===== src/rtl/encoder_pkg.sv =====
// Shared widths, reset value and helper for the registered 8-to-3 priority encoder.
// Imported by the combinational priority stage and the registered top.
package encoder_pkg;

  localparam int unsigned ENC_IN_W  = 8;
  localparam int unsigned ENC_OUT_W = 3;

  localparam logic [ENC_OUT_W-1:0] ENC_O_RST = 3'd0;

  // Clearing the lowest set bit leaves something behind only when two or more bits were set.
  function automatic logic enc_is_multi(input logic [ENC_IN_W-1:0] req);
    return ((req & (req - 8'd1)) != 8'd0);
  endfunction

endpackage : encoder_pkg


===== src/rtl/prio_enc_8to3.sv =====
// Combinational highest-index-wins 8-to-3 priority encoder.
// Produces the next-state code, valid and multi flags for the registered top.
module prio_enc_8to3
  import encoder_pkg::*;
(
  input  logic [ENC_IN_W-1:0]  i_req,
  output logic [ENC_OUT_W-1:0] o_code,
  output logic                 o_valid,
  output logic                 o_multi
);

  logic [ENC_OUT_W-1:0] w_code;

  // Descending-index priority select; all-zero falls to the reset code.
  always_comb begin
    w_code = ENC_O_RST;
    casez (i_req)
      8'b1???_????: w_code = 3'd7;
      8'b01??_????: w_code = 3'd6;
      8'b001?_????: w_code = 3'd5;
      8'b0001_????: w_code = 3'd4;
      8'b0000_1???: w_code = 3'd3;
      8'b0000_01??: w_code = 3'd2;
      8'b0000_001?: w_code = 3'd1;
      8'b0000_0001: w_code = 3'd0;
      default:      w_code = ENC_O_RST;
    endcase
  end

  assign o_code  = w_code;
  assign o_valid = (i_req != 8'd0);
  assign o_multi = enc_is_multi(i_req);

endmodule : prio_enc_8to3


===== src/rtl/encoder_8_2_3.sv =====
// Registered 8-to-3 encoder: one-cycle latency, highest set bit wins,
// with valid (any request) and multi (not one-hot) flags.
module encoder_8_2_3
  import encoder_pkg::*;
(
  input  logic                 clk,
  input  logic                 rst_n,
  input  logic [ENC_IN_W-1:0]  i,
  output logic [ENC_OUT_W-1:0] O,
  output logic                 valid,
  output logic                 multi
);

  logic [ENC_OUT_W-1:0] w_code;
  logic                 w_valid;
  logic                 w_multi;

  logic [ENC_OUT_W-1:0] r_O;
  logic                 r_valid;
  logic                 r_multi;

  prio_enc_8to3 u_prio_enc (
    .i_req   (i),
    .o_code  (w_code),
    .o_valid (w_valid),
    .o_multi (w_multi)
  );

  // Output registers; reset clears them without waiting for a clock.
  always_ff @(posedge clk or negedge rst_n) begin
    if (!rst_n) begin
      r_O     <= ENC_O_RST;
      r_valid <= 1'b0;
      r_multi <= 1'b0;
    end else begin
      r_O     <= w_code;
      r_valid <= w_valid;
      r_multi <= w_multi;
    end
  end

  assign O     = r_O;
  assign valid = r_valid;
  assign multi = r_multi;

endmodule : encoder_8_2_3


===== config.mk =====
export PLATFORM = asap7
export DESIGN_NAME = encoder_8_2_3
export DESIGN_NICKNAME = d
export VERILOG_FILES = /design/src/rtl/encoder_pkg.sv /design/src/rtl/prio_enc_8to3.sv /design/src/rtl/encoder_8_2_3.sv
export SDC_FILE = /design/constraint.sdc
export NUM_CORES = 1
export LEC_CHECK = 0
export ABC_AREA = 1
export BUFFER_PORTS_ARGS = -buffer_cell BUFx2_ASAP7_75t_R
export CAP_MARGIN = 20
export CORE_AREA = 1 1 5.1 5.3
export CORNER = WC
export CTS_BUF_LIST = BUFx4_ASAP7_75t_R BUFx8_ASAP7_75t_R BUFx16f_ASAP7_75t_R
export CTS_CLUSTER_SIZE = 24
export DETAILED_ROUTE_END_ITERATION = 16
export DIE_AREA = 0 0 6.1 6.3
export GPL_TIMING_DRIVEN = 0
export SLEW_MARGIN = 20
export SYNTH_ARGS = -nofsm -noshare
export SYNTH_HDL_FRONTEND = slang
export SYNTH_SLANG_ARGS = --single-unit

===== constraint.sdc =====
# times in ps, capacitances in fF
create_clock -name clk -period 167 [get_ports clk]
set_input_delay 8.35 -clock clk [delete_from_list [all_inputs] [get_ports clk]]
set_output_delay 8.35 -clock clk [all_outputs]
set_load 1 [all_outputs]

== Word-level counts from Yosys, hierarchy flattened ==
Index checks and enable logic that the tools add are counted.
W data, S select, Z words.

* Bits in registers: 5
* Latch bits: 0
* Memory bits (writable): 0
* Memory bits (read-only): 0
* Input bits: 10
* Memories kept: 0

* Add/subtract/negate cells: 1
* $mul: 0
* Div/mod/pow operators: 0
* $lt $le $gt $ge: 0
* Equality and inequality tests: 6
* Shift-type cells: 0
* Muxes and demuxes: 1
* Bitwise operators: 1
* Reduce and logical (&&, ||, !) cells: 2

{| class="wikitable"
|+ Operators by type and width
! cell !! number
|-
| $pmux W3 S7 || 1
|-
| $reduce_bool A8 Y1 || 2
|-
| $and A8 B8 Y8 || 1
|-
| $sub A8 B1 Y8 const B || 1
|-
| $eq A7 B1 Y1 const B || 1
|-
| $eq A6 B1 Y1 const B || 1
|-
| $eq A5 B1 Y1 const B || 1
|-
| $eq A4 B1 Y1 const B || 1
|-
| $eq A3 B1 Y1 const B || 1
|-
| $eq A2 B1 Y1 const B || 1
|}

== Longest topological paths before layout ==
Gate-level depths: netlist of the first run.

* Word-level depth: 3
* Mapped depth: 4
* Depth with buffers taken out: 4

== By module ==
A second synthesis of the first run with hierarchy kept.

* Cells, all modules: 41
* Area total of the unflattened synthesis: 4.972 µm²

{| class="wikitable"
|+ Modules (own cells, without submodules)
! module !! times used !! cells each !! area an instance (µm²)
|-
| prio_enc_8to3 || 1 || 30 || 2.668
|-
| encoder_8_2_3 || 1 || 11 || 2.304
|}

== Least setup slack after synthesis of the first run ==
Ideal clock, no wire load.

* Path kind: in2reg
* Start point: input port i[2]
* End point: register r_multi (netlist: multi)
* Library setup time: 38.1 ps
* Arrival: 90.4 ps
* Required time: 128.9 ps
* Setup slack: 38.6 ps
* Stages on the path: 4
* Cell sequence: NOR2x2 NAND2x2 OAI21x1 NAND3x1

* Cells in the longest elaborated chain, start to end: 3

{| class="wikitable"
|+ RTL lines
! element !! RTL line !! source
|-
| start, declared || encoder_8_2_3.sv:8 || <nowiki>input logic [ENC_IN_W-1:0] i,</nowiki>
|-
| $sub A8 B1 Y8 || encoder_pkg.sv:12 || <nowiki>return ((req & (req - 8'd1)) != 8'd0);</nowiki>
|-
| $and A8 B8 Y8 * || encoder_pkg.sv:12 ||
|-
| $reduce_bool A8 Y1 * || encoder_pkg.sv:12 ||
|-
| net u_prio_enc.o_multi || prio_enc_8to3.sv:9 || <nowiki>output logic o_multi</nowiki>
|-
| end signal, assigned || encoder_8_2_3.sv:38 || <nowiki>r_multi <= w_multi;</nowiki>
|-
| end, declared || encoder_8_2_3.sv:20 || <nowiki>logic r_multi;</nowiki>
|}

The timed path passes the listed nets; every way through them passes the cells marked *.

== Final worst setup path of the first run ==
* Start point: register r_O[0] (netlist: O[0])
* End point: output port O[0]

{| class="wikitable"
|+ RTL lines
! element !! RTL line !! source
|-
| start, declared || encoder_8_2_3.sv:18 || <nowiki>logic [ENC_OUT_W-1:0] r_O;</nowiki>
|-
| start signal, assigned || encoder_8_2_3.sv:36 || <nowiki>r_O <= w_code;</nowiki>
|-
| end, declared || encoder_8_2_3.sv:9 || <nowiki>output logic [ENC_OUT_W-1:0] O,</nowiki>
|}

No word-level cell between the ends.

==> flow_summary.yaml, run 1 <==
synth:
  synth_comb_area_leader: "simple AND/OR/NAND/NOR gates"
  synth-simple-area-share_pct: 33.63
  synth_top_area_share_pct: 38.69
  synthAdderAreaFrac_pct: 0
  synth-compound-area-share_pct: 15.18
  syn_area_um2: 4.899
  synthXorXnorAreaFrac_pct: 0
  ys_types: 13
  syn_inst: 39
  syn_avg_cell_area_um2: 0.1256
  ys_ff_latch: 5
  synth_top_area_cell: "DFFASRHQNx1"
  ys_seq_area_share_pct: 38.69
  synth_area_leaders: "DFFASRHQNx1 (39%), NOR2x2 (12%), NAND2x1 (11%)"
  ys_warn_count: 1
final_layout:
  fin_area_um2: 7.888
  area_growth_pct: 61.01
  n_antenna_cell: 0
  layout.nets: 78
  drive_gt1_share_pct: 50.75
outcome:
  outcome: "finished, violations left"
  violations: "negative setup slack"
drt:
  viasPerCell: 3.670
  dr_wl_m3_um: 30
  routed_wl_um: 67
  wl_m4_um: 11
  wire_per_inst_um: 0.6907
  wl_m2_um: 17
  drt_iter0_drc: 0
  drc: 0
  antenna_left: 0
  via_count: 356
  dr.pass1.iters: 1
global_route:
  grt_usage_pct: 2.871
  grt.overflow.total: 0
  grt_pass1_wl_um: 138
  grt_max_degree: 6
  grt_pass1_vias: 399
sta:
  max_freq_mhz: 5019
  rsz0062_at_grt: "true"
  finalMaxSlewViolations: 0
  finalSetupViolations: 5
  slew_headroom_pct: 84.29
  fin_crit_ps: 199.3
  fin_hold_ws_ps: 6.223
  period_share_pct: 119.3
  worst_pin_slew_ps: 50.29
  fin_setup_tns_ps: -157.4
  setup_ws_ps: -32.26
  hold_violations: 0
setup_path:
  critical_path.top_delay_family: "flip-flops"
  path_buf_inv: 2
  cp.required_ps: 159
  cpPeakStageDelay_ps: 83
  critPathArrivalTime_ps: 191
  crit_slowest_cell: "DFFASRHQNx1"
  crit_fanout: 1
  endpoint_kind: "primary output"
  worstSetupPathType: "reg2out"
  worstSetupStartpointType: "register"
  crit_chain: "INVx1 > BUFx3"
placed_design:
  port_buffers: 14
  gp_congestion: 0.4573
  postPlaceCellArea_um2: 6.969
  dp_hpwl_um: 62.40
  pre_cts_slack_ps: -5.489
clock_network:
  clk_pin_slew_ps: 16
  cts_setup_buffers: 0
  cts_buffers: 3
  htree_levels: 1
  cts_tree: "done"
  clock_path_buffers: 2
  cts_root_buf: "BUFx4"
  cts_sinks: 5
floorplan:
  chipHeight_um: 6.300
  io_pins: 15
  die-area_um2: 38.43
  row_count: 15
  core_area_um2: 16.40
  start_util_pct: 29.87
  die_x_um: 6.100
power_and_ir_drop:
  finalPower_mw: 0.08754
  p_leak_nw: 73.47
  ir_worst_vdd_uv: 2933
  power.density_nw_per_um2: 11100
run:
  drv_cap: 0
hold_path:
  hp-class: "in2reg"
## final cells by class
cell class                      count  area, um^2
Multi-Input combinational cell     21       2.391
Clock buffer                        4      0.4082
Timing Repair Buffer               20       1.531
Tie cell                            5      0.2187
Sequential cell                     5       1.895
Inverter                           12      0.5686
Fill cell                          96       8.515
Tap cell                           30      0.8748
## final timing paths
kind | from | cells past startpoint | endpoint | slack [ps]
min | i[5] | 5 | multi | 6
max | O[0] | 2 | O[0] | -32
min in group asynchronous | rst_n | 4 | multi | 7
max in group asynchronous | rst_n | 4 | O[0] | 146
## flip-flops by register name (all words and copies together) (netlist names)
register,count
O,3
multi,1
valid,1
## kinds of logic (layout without fill, tap and decap cells)
kind of cell / count (synthesis) / after routing
compound gates: 7 / 7
buf+inv: 12 / 36
flops: 5 / 5
other cells: 1 / 5
simple gates: 14 / 14
## cell usage in the layout (no fill, tap or decap)
cell	instances
AO21x1	2
BUFx4	4
NAND3x1	1
BUFx2	15
OR3x1	1
AO21x2	1
INVx2	3
NAND2x2	2
OAI21x1	3
NOR2x2	4
NAND2x1	6
DFFASRHQNx1	5
INVx1	9
AOI21x1	1
TIEHIx1	5
BUFx3	5
## per-layer routing
metal | vias up | GRT usage [%] | share of wire (%)
M2 | 167 | 4.236 | 25
M1 | 163 | - | -
M3 | 18 | 5.045 | 45
M6 | 0 | 0 | 0
M5 | 0 | 2.938 | 10
M7 | - | 0 | 0
M4 | 8 | 2.179 | 16
## worst min-delay path, cell delays in order
cell and delay, ps:
BUFx2 28, NAND2x1 16, NAND2x1 14, AOI21x1 13, NAND3x1 12
## cells in the mapped netlist
library cell  instances
INVx2                 3
AO21x2                1
NAND3x1               1
NAND2x2               2
TIEHIx1               1
NOR2x2                4
NAND2x1               6
INVx1                 9
DFFASRHQNx1           5
OR3x1                 1
AO21x1                2
AOI21x1               1
OAI21x1               3
## power breakdown
part           switching (mW)  internal (mW)
sequential           0.000245         0.0251
clock                  0.0104         0.0332
combinational          0.0102        0.00832
total                  0.0208         0.0667
## repair_timing
item,in CTS,in global routing
resized for setup,5,0
endpoints found under the setup margin,5,5
hold buffers,6,0
hold endpoints to repair,6,0
## per-stage QoR
stage | utilization [%] | instances
after detailed placement | 42.49 | 87
after CTS | 48.09 | 97
final | 48.09 | 97
after floorplan | - | 43
after global placement | 42.49 | 87
after global routing | 48.09 | 97
(Power assumes the default switching activity.)
==> run 2, diff against run 1 <==
--- a/config.mk
+++ b/config.mk
@@ -15,6 +15,7 @@
 export DETAILED_ROUTE_END_ITERATION = 16
 export DIE_AREA = 0 0 6.1 6.3
 export GPL_TIMING_DRIVEN = 0
+export PLACE_DENSITY_LB_ADDON = 0.15
 export SLEW_MARGIN = 20
 export SYNTH_ARGS = -nofsm -noshare
 export SYNTH_HDL_FRONTEND = slang
==> run 2 against run 1 <==
The run still ends with negative setup slack unresolved. Sequential power about the same. Global-route usage fell by 0.097 points. Flip-flop and latch count unchanged. Count of clock-buffer cells in the layout unchanged. Worst hold slack lost 0.16 ps. Power fell by 0.14%. Via count increased by 3.4%. Design area is the same. Sequential share of layout area is the same. Critical path depth stayed put. Utilization is the same. Largest cell class unchanged. Largest power group unchanged.
==> flow_summary.yaml, run 2 (synthesized netlist as in run 1, its figures left out) <==
drt:
  dr_wl_m3_um: 36
  wl_m4_um: 10
  antenna_left: 0
  wl_m2_um: 19
  wire_per_inst_um: 0.7320
  viasPerCell: 3.794
  via_count: 368
  dr.pass1.iters: 2
  routed_wl_um: 71
  drc: 0
  drt_iter0_drc: 1
setup_path:
  worstSetupStartpointType: "register"
  crit_slowest_cell: "DFFASRHQNx1"
  path_buf_inv: 2
  crit_chain: "INVx1 > BUFx3"
  critical_path.top_delay_family: "flip-flops"
  crit_fanout: 1
  endpoint_kind: "primary output"
  worstSetupPathType: "reg2out"
  cp.required_ps: 159
  critPathArrivalTime_ps: 190
  cpPeakStageDelay_ps: 83
placed_design:
  gp_congestion: 0.4576
  port_buffers: 14
  dp_hpwl_um: 64.40
  postPlaceCellArea_um2: 6.969
final_layout:
  fillers: 95
  n_antenna_cell: 0
  area_growth_pct: 61.01
  largest_reg_flops: 3
  drive_gt1_share_pct: 50.75
  layout.nets: 78
  final_cell_mix: "BUFx2 (15), INVx1 (9), NAND2x1 (6)"
  final_common_cell: "BUFx2"
  fin_area_um2: 7.888
floorplan:
  start_util_pct: 29.87
  core_area_um2: 16.40
  die-area_um2: 38.43
  row_count: 15
  die_x_um: 6.100
  chipHeight_um: 6.300
  io_pins: 15
clock_network:
  cts_tree: "done"
  htree_levels: 1
  cts_setup_buffers: 0
  cts_sinks: 5
  clk_pin_slew_ps: 16
  cts_root_buf: "BUFx4"
  clock_path_buffers: 2
  cts_buffers: 3
power_and_ir_drop:
  switching_share_pct: 23.64
  finalPower_mw: 0.08741
  seq_power_share_pct: 29.0
  power.density_nw_per_um2: 11080
  switching_power_mw: 0.02067
  p_int_mw: 0.06668
  ir_worst_vdd_uv: 2669
  p_leak_nw: 73.47
  pwr-share-clk_pct: 49.6
  combinationalPowerShare_pct: 21.4
sta:
  rsz0062_at_grt: "true"
  slew_headroom_pct: 84.28
  fin_crit_ps: 198.7
  finalMaxSlewViolations: 0
  worst_pin_slew_ps: 50.31
  hold_violations: 0
  period_share_pct: 119.0
  max_freq_mhz: 5033
  finalSetupViolations: 5
  setup_ws_ps: -31.69
outcome:
  violations: "negative setup slack"
  outcome: "finished, violations left"
global_route:
  grt_max_degree: 6
  grt_usage_pct: 2.774
  grt_pass1_wl_um: 135
  grt.overflow.total: 0
  grt_pass1_vias: 391
hold_path:
  hp-class: "in2reg"
run:
  drv_cap: 0
[run 2: metrics by stage]
step	util (%)	hold slack (ps)	cells	worst slack (ps)	TNS (ps)
floorplan	-	-19.90	43	38.58	0
global placement	42.49	5.537	87	-5.127	-5.127
detailed placement	42.49	5.402	87	-6.062	-6.062
CTS	48.09	6.000	97	-32.33	-160.1
global route	48.09	10.15	97	-39.94	-193.7
finish	48.09	6.068	97	-31.69	-155.7
[run 2: cell type report]
class	count	area, um^2	area share (%)
clock buffers	4	0.4082	5.176
multi-input cells	21	2.391	30.31
flip-flops and latches	5	1.895	24.03
tie cells	5	0.2187	2.773
well taps	30	0.8748	11.09
inverters	12	0.5686	7.209
repair buffers	20	1.531	19.41
[run 2: power groups by stage]
stage / Sequential, mW / Combinational (mW) / Clock [mW]
5_1_grt: 0.0254 / 0.0198 / 0.0459
3_5_place_dp: 0.0258 / 0.0166 / 0
6_report: 0.0254 / 0.0187 / 0.0434
3_3_place_gp: 0.0258 / 0.0165 / 0
4_1_cts: 0.0254 / 0.0188 / 0.0437
2_1_floorplan: 0.0258 / 0.00964 / 0
[run 2: path summary, 6_finish.rpt]
| path | endpoint | slack [ps] | from | depth (start not counted) |
|---|---|---|---|---|
| max | O[0] | -32 | O[0] | 2 |
| max in group asynchronous | O[1] | 144 | rst_n | 4 |
| min | multi | 6 | i[5] | 5 |
| min in group asynchronous | multi | 9 | rst_n | 4 |
[run 2: repair_timing]
item | CTS | global route
hold endpoints to repair | 6 | 0
hold buffers | 6 | 0
gates resized for setup | 5 | 0
endpoints found under the setup margin | 5 | 5
[run 2: layer usage]
layer  track usage [%]  share of wire [%]
M7                   0                  0
M6                   0                  0
M5               2.394                5.6
M4               1.720                 14
M3               5.614                 51
M2               3.922                 27
==> run 3, diff against run 2 <==
==> constraint.sdc (replaced) <==
# times in ps, capacitances in fF
create_clock -name clk -period 210 [get_ports clk]
set_input_delay 10.5 -clock clk [delete_from_list [all_inputs] [get_ports clk]]
set_output_delay 10.5 -clock clk [all_outputs]
set_load 1 [all_outputs]
==> run 3 against run 2 <==
The flow now finishes without violations. Critical path depth is the same. Clock power shrank 21%. Sequential share of layout area grew 0.18 points. First-iteration DRC count is the same.
==> flow_summary.yaml, run 3 (synthesized netlist as in run 1, its figures left out) <==
clock_network:
  cts_setup_buffers: 0
  cts_buffers: 3
  clk_pin_slew_ps: 16
  cts_sinks: 5
  clock_path_buffers: 2
  htree_levels: 1
  cts_root_buf: "BUFx4"
  cts_tree: "done"
power_and_ir_drop:
  switching_power_mw: 0.01641
  switching_share_pct: 23.68
  seq_power_share_pct: 29.1
  ir_worst_vdd_uv: 2120
  combinationalPowerShare_pct: 21.1
  p_int_mw: 0.05284
  power.density_nw_per_um2: 8855
  p_leak_nw: 70.81
  pwr-share-clk_pct: 49.7
sta:
  max_freq_mhz: 4953
  slew_headroom_pct: 84.28
  fin_crit_ps: 201.9
  period_share_pct: 96.15
  finalSetupViolations: 0
  rsz0062_at_grt: "false"
  fin_setup_tns_ps: 0
  worst_pin_slew_ps: 50.31
  setup_ws_ps: 8.087
  finalMaxSlewViolations: 0
  hold_violations: 0
global_route:
  grt_usage_pct: 2.736
  grt_pass1_vias: 385
  grt_pass1_wl_um: 133
  grt.overflow.total: 0
  grt_max_degree: 6
setup_path:
  crit_cells: 2
  critPathArrivalTime_ps: 191
  endpoint_kind: "primary output"
  crit_start: "valid"
  crit_chain: "INVx1 > BUFx2"
  worstSetupPathType: "reg2out"
  cpPeakStageDelay_ps: 83
  critical_path.top_delay_family: "flip-flops"
  worstSetupStartpointType: "register"
  cp.required_ps: 200
  path_buf_inv: 2
  crit_slowest_cell: "DFFASRHQNx1"
  crit_fanout: 1
  cp-endpoint: "valid"
floorplan:
  start_util_pct: 29.87
  row_count: 15
  io_pins: 15
  die-area_um2: 38.43
  die_x_um: 6.100
  core_area_um2: 16.40
  chipHeight_um: 6.300
placed_design:
  dp_hpwl_um: 64.40
  gp_congestion: 0.4576
  port_buffers: 14
  pre_cts_slack_ps: 34.79
final_layout:
  drive_gt1_share_pct: 50.75
  final_common_cell: "BUFx2"
  area_growth_pct: 59.82
  largest_reg_flops: 3
  final_util_pct: 47.73
  layout.nets: 78
  final_cell_mix: "BUFx2 (19), INVx1 (9), NAND2x1 (6), DFFASRHQNx1 (5), TIEHIx1 (5)"
  n_antenna_cell: 0
drt:
  drt_iter0_drc: 1
  routed_wl_um: 70
  antenna_left: 0
  wire_per_inst_um: 0.7216
  via_count: 366
  viasPerCell: 3.773
  dr.pass1.iters: 2
  drc: 0
hold_path:
  hp-class: "in2reg"
outcome:
  outcome: "complete, no violations"
run:
  drv_cap: 0
-- run 3: changes by cell type in the layout (fill, tap and decap cells not counted) --
cell   previous run  this run
BUFx2            15        19
BUFx3             5         1
-- run 3: per-stage QoR --
| stage | total power [mW] | std cells | area [um^2] | hold slack (ps) |
|---|---|---|---|---|
| global route | 0.07222 | 97 | 7.829 | 12.30 |
| global placement | 0.03369 | 87 | 6.969 | 7.687 |
| finish | 0.06933 | 97 | 7.829 | 8.218 |
| floorplan | 0.02820 | 43 | 5.074 | -17.75 |
| CTS | 0.06956 | 97 | 7.815 | 8.150 |
| detailed placement | 0.03373 | 87 | 6.969 | 7.552 |
-- run 3: tightest hold or removal path, cell delays in order --
cell and delay [ps]:
BUFx2 28, NAND2x1 16, NAND2x1 13, AOI21x1 13, NAND3x1 12
-- run 3: power groups by stage --
stage	combinational, mW	sequential (mW)	clock [mW]
floorplan	0.00767	0.0205	0
global placement	0.0132	0.0205	0
detailed placement	0.0132	0.0205	0
CTS	0.0146	0.0202	0.0347
global route	0.0155	0.0202	0.0365
finish	0.0147	0.0202	0.0345
-- run 3: how the worst min path moves through the flow --
stage / start / end / slack, ps / depth (start not counted)
after global routing: rst_n / O[2] / 12 / 4
after detailed placement: rst_n / O[1] / 8 / 1
after global placement: rst_n / O[1] / 8 / 1
after floorplan: rst_n / O[0] / -18 / 0
final: i[5] / multi / 8 / 5
after CTS: i[5] / multi / 8 / 5
-- run 3: timing repair --
| item | in CTS | in global routing |
|---|---|---|
| gates resized for setup | 0 | 1 |
| hold endpoints to repair | 6 | 0 |
| hold buffers | 6 | 0 |
| endpoints found under the setup margin | 0 | 1 |
-- run 3: layout make-up --
| type | instances | area [um^2] |
|---|---|---|
| Clock buffer | 4 | 0.4082 |
| Sequential cell | 5 | 1.895 |
| Inverter | 12 | 0.5686 |
| Timing Repair Buffer | 20 | 1.473 |
| Fill cell | 96 | 8.573 |
| Tie cell | 5 | 0.2187 |
| Tap cell | 30 | 0.8748 |
| Multi-Input combinational cell | 21 | 2.391 |
-- run 3: metal layers --
layer / track usage (%) / vias up / routed length [um]
M1: - / 163 / -
M2: 3.818 / 183 / 19
M4: 1.835 / 5 / 11
M7: 0 / - / 0
M3: 5.452 / 15 / 35
M5: 2.394 / 0 / 4
M6: 0 / 0 / 0
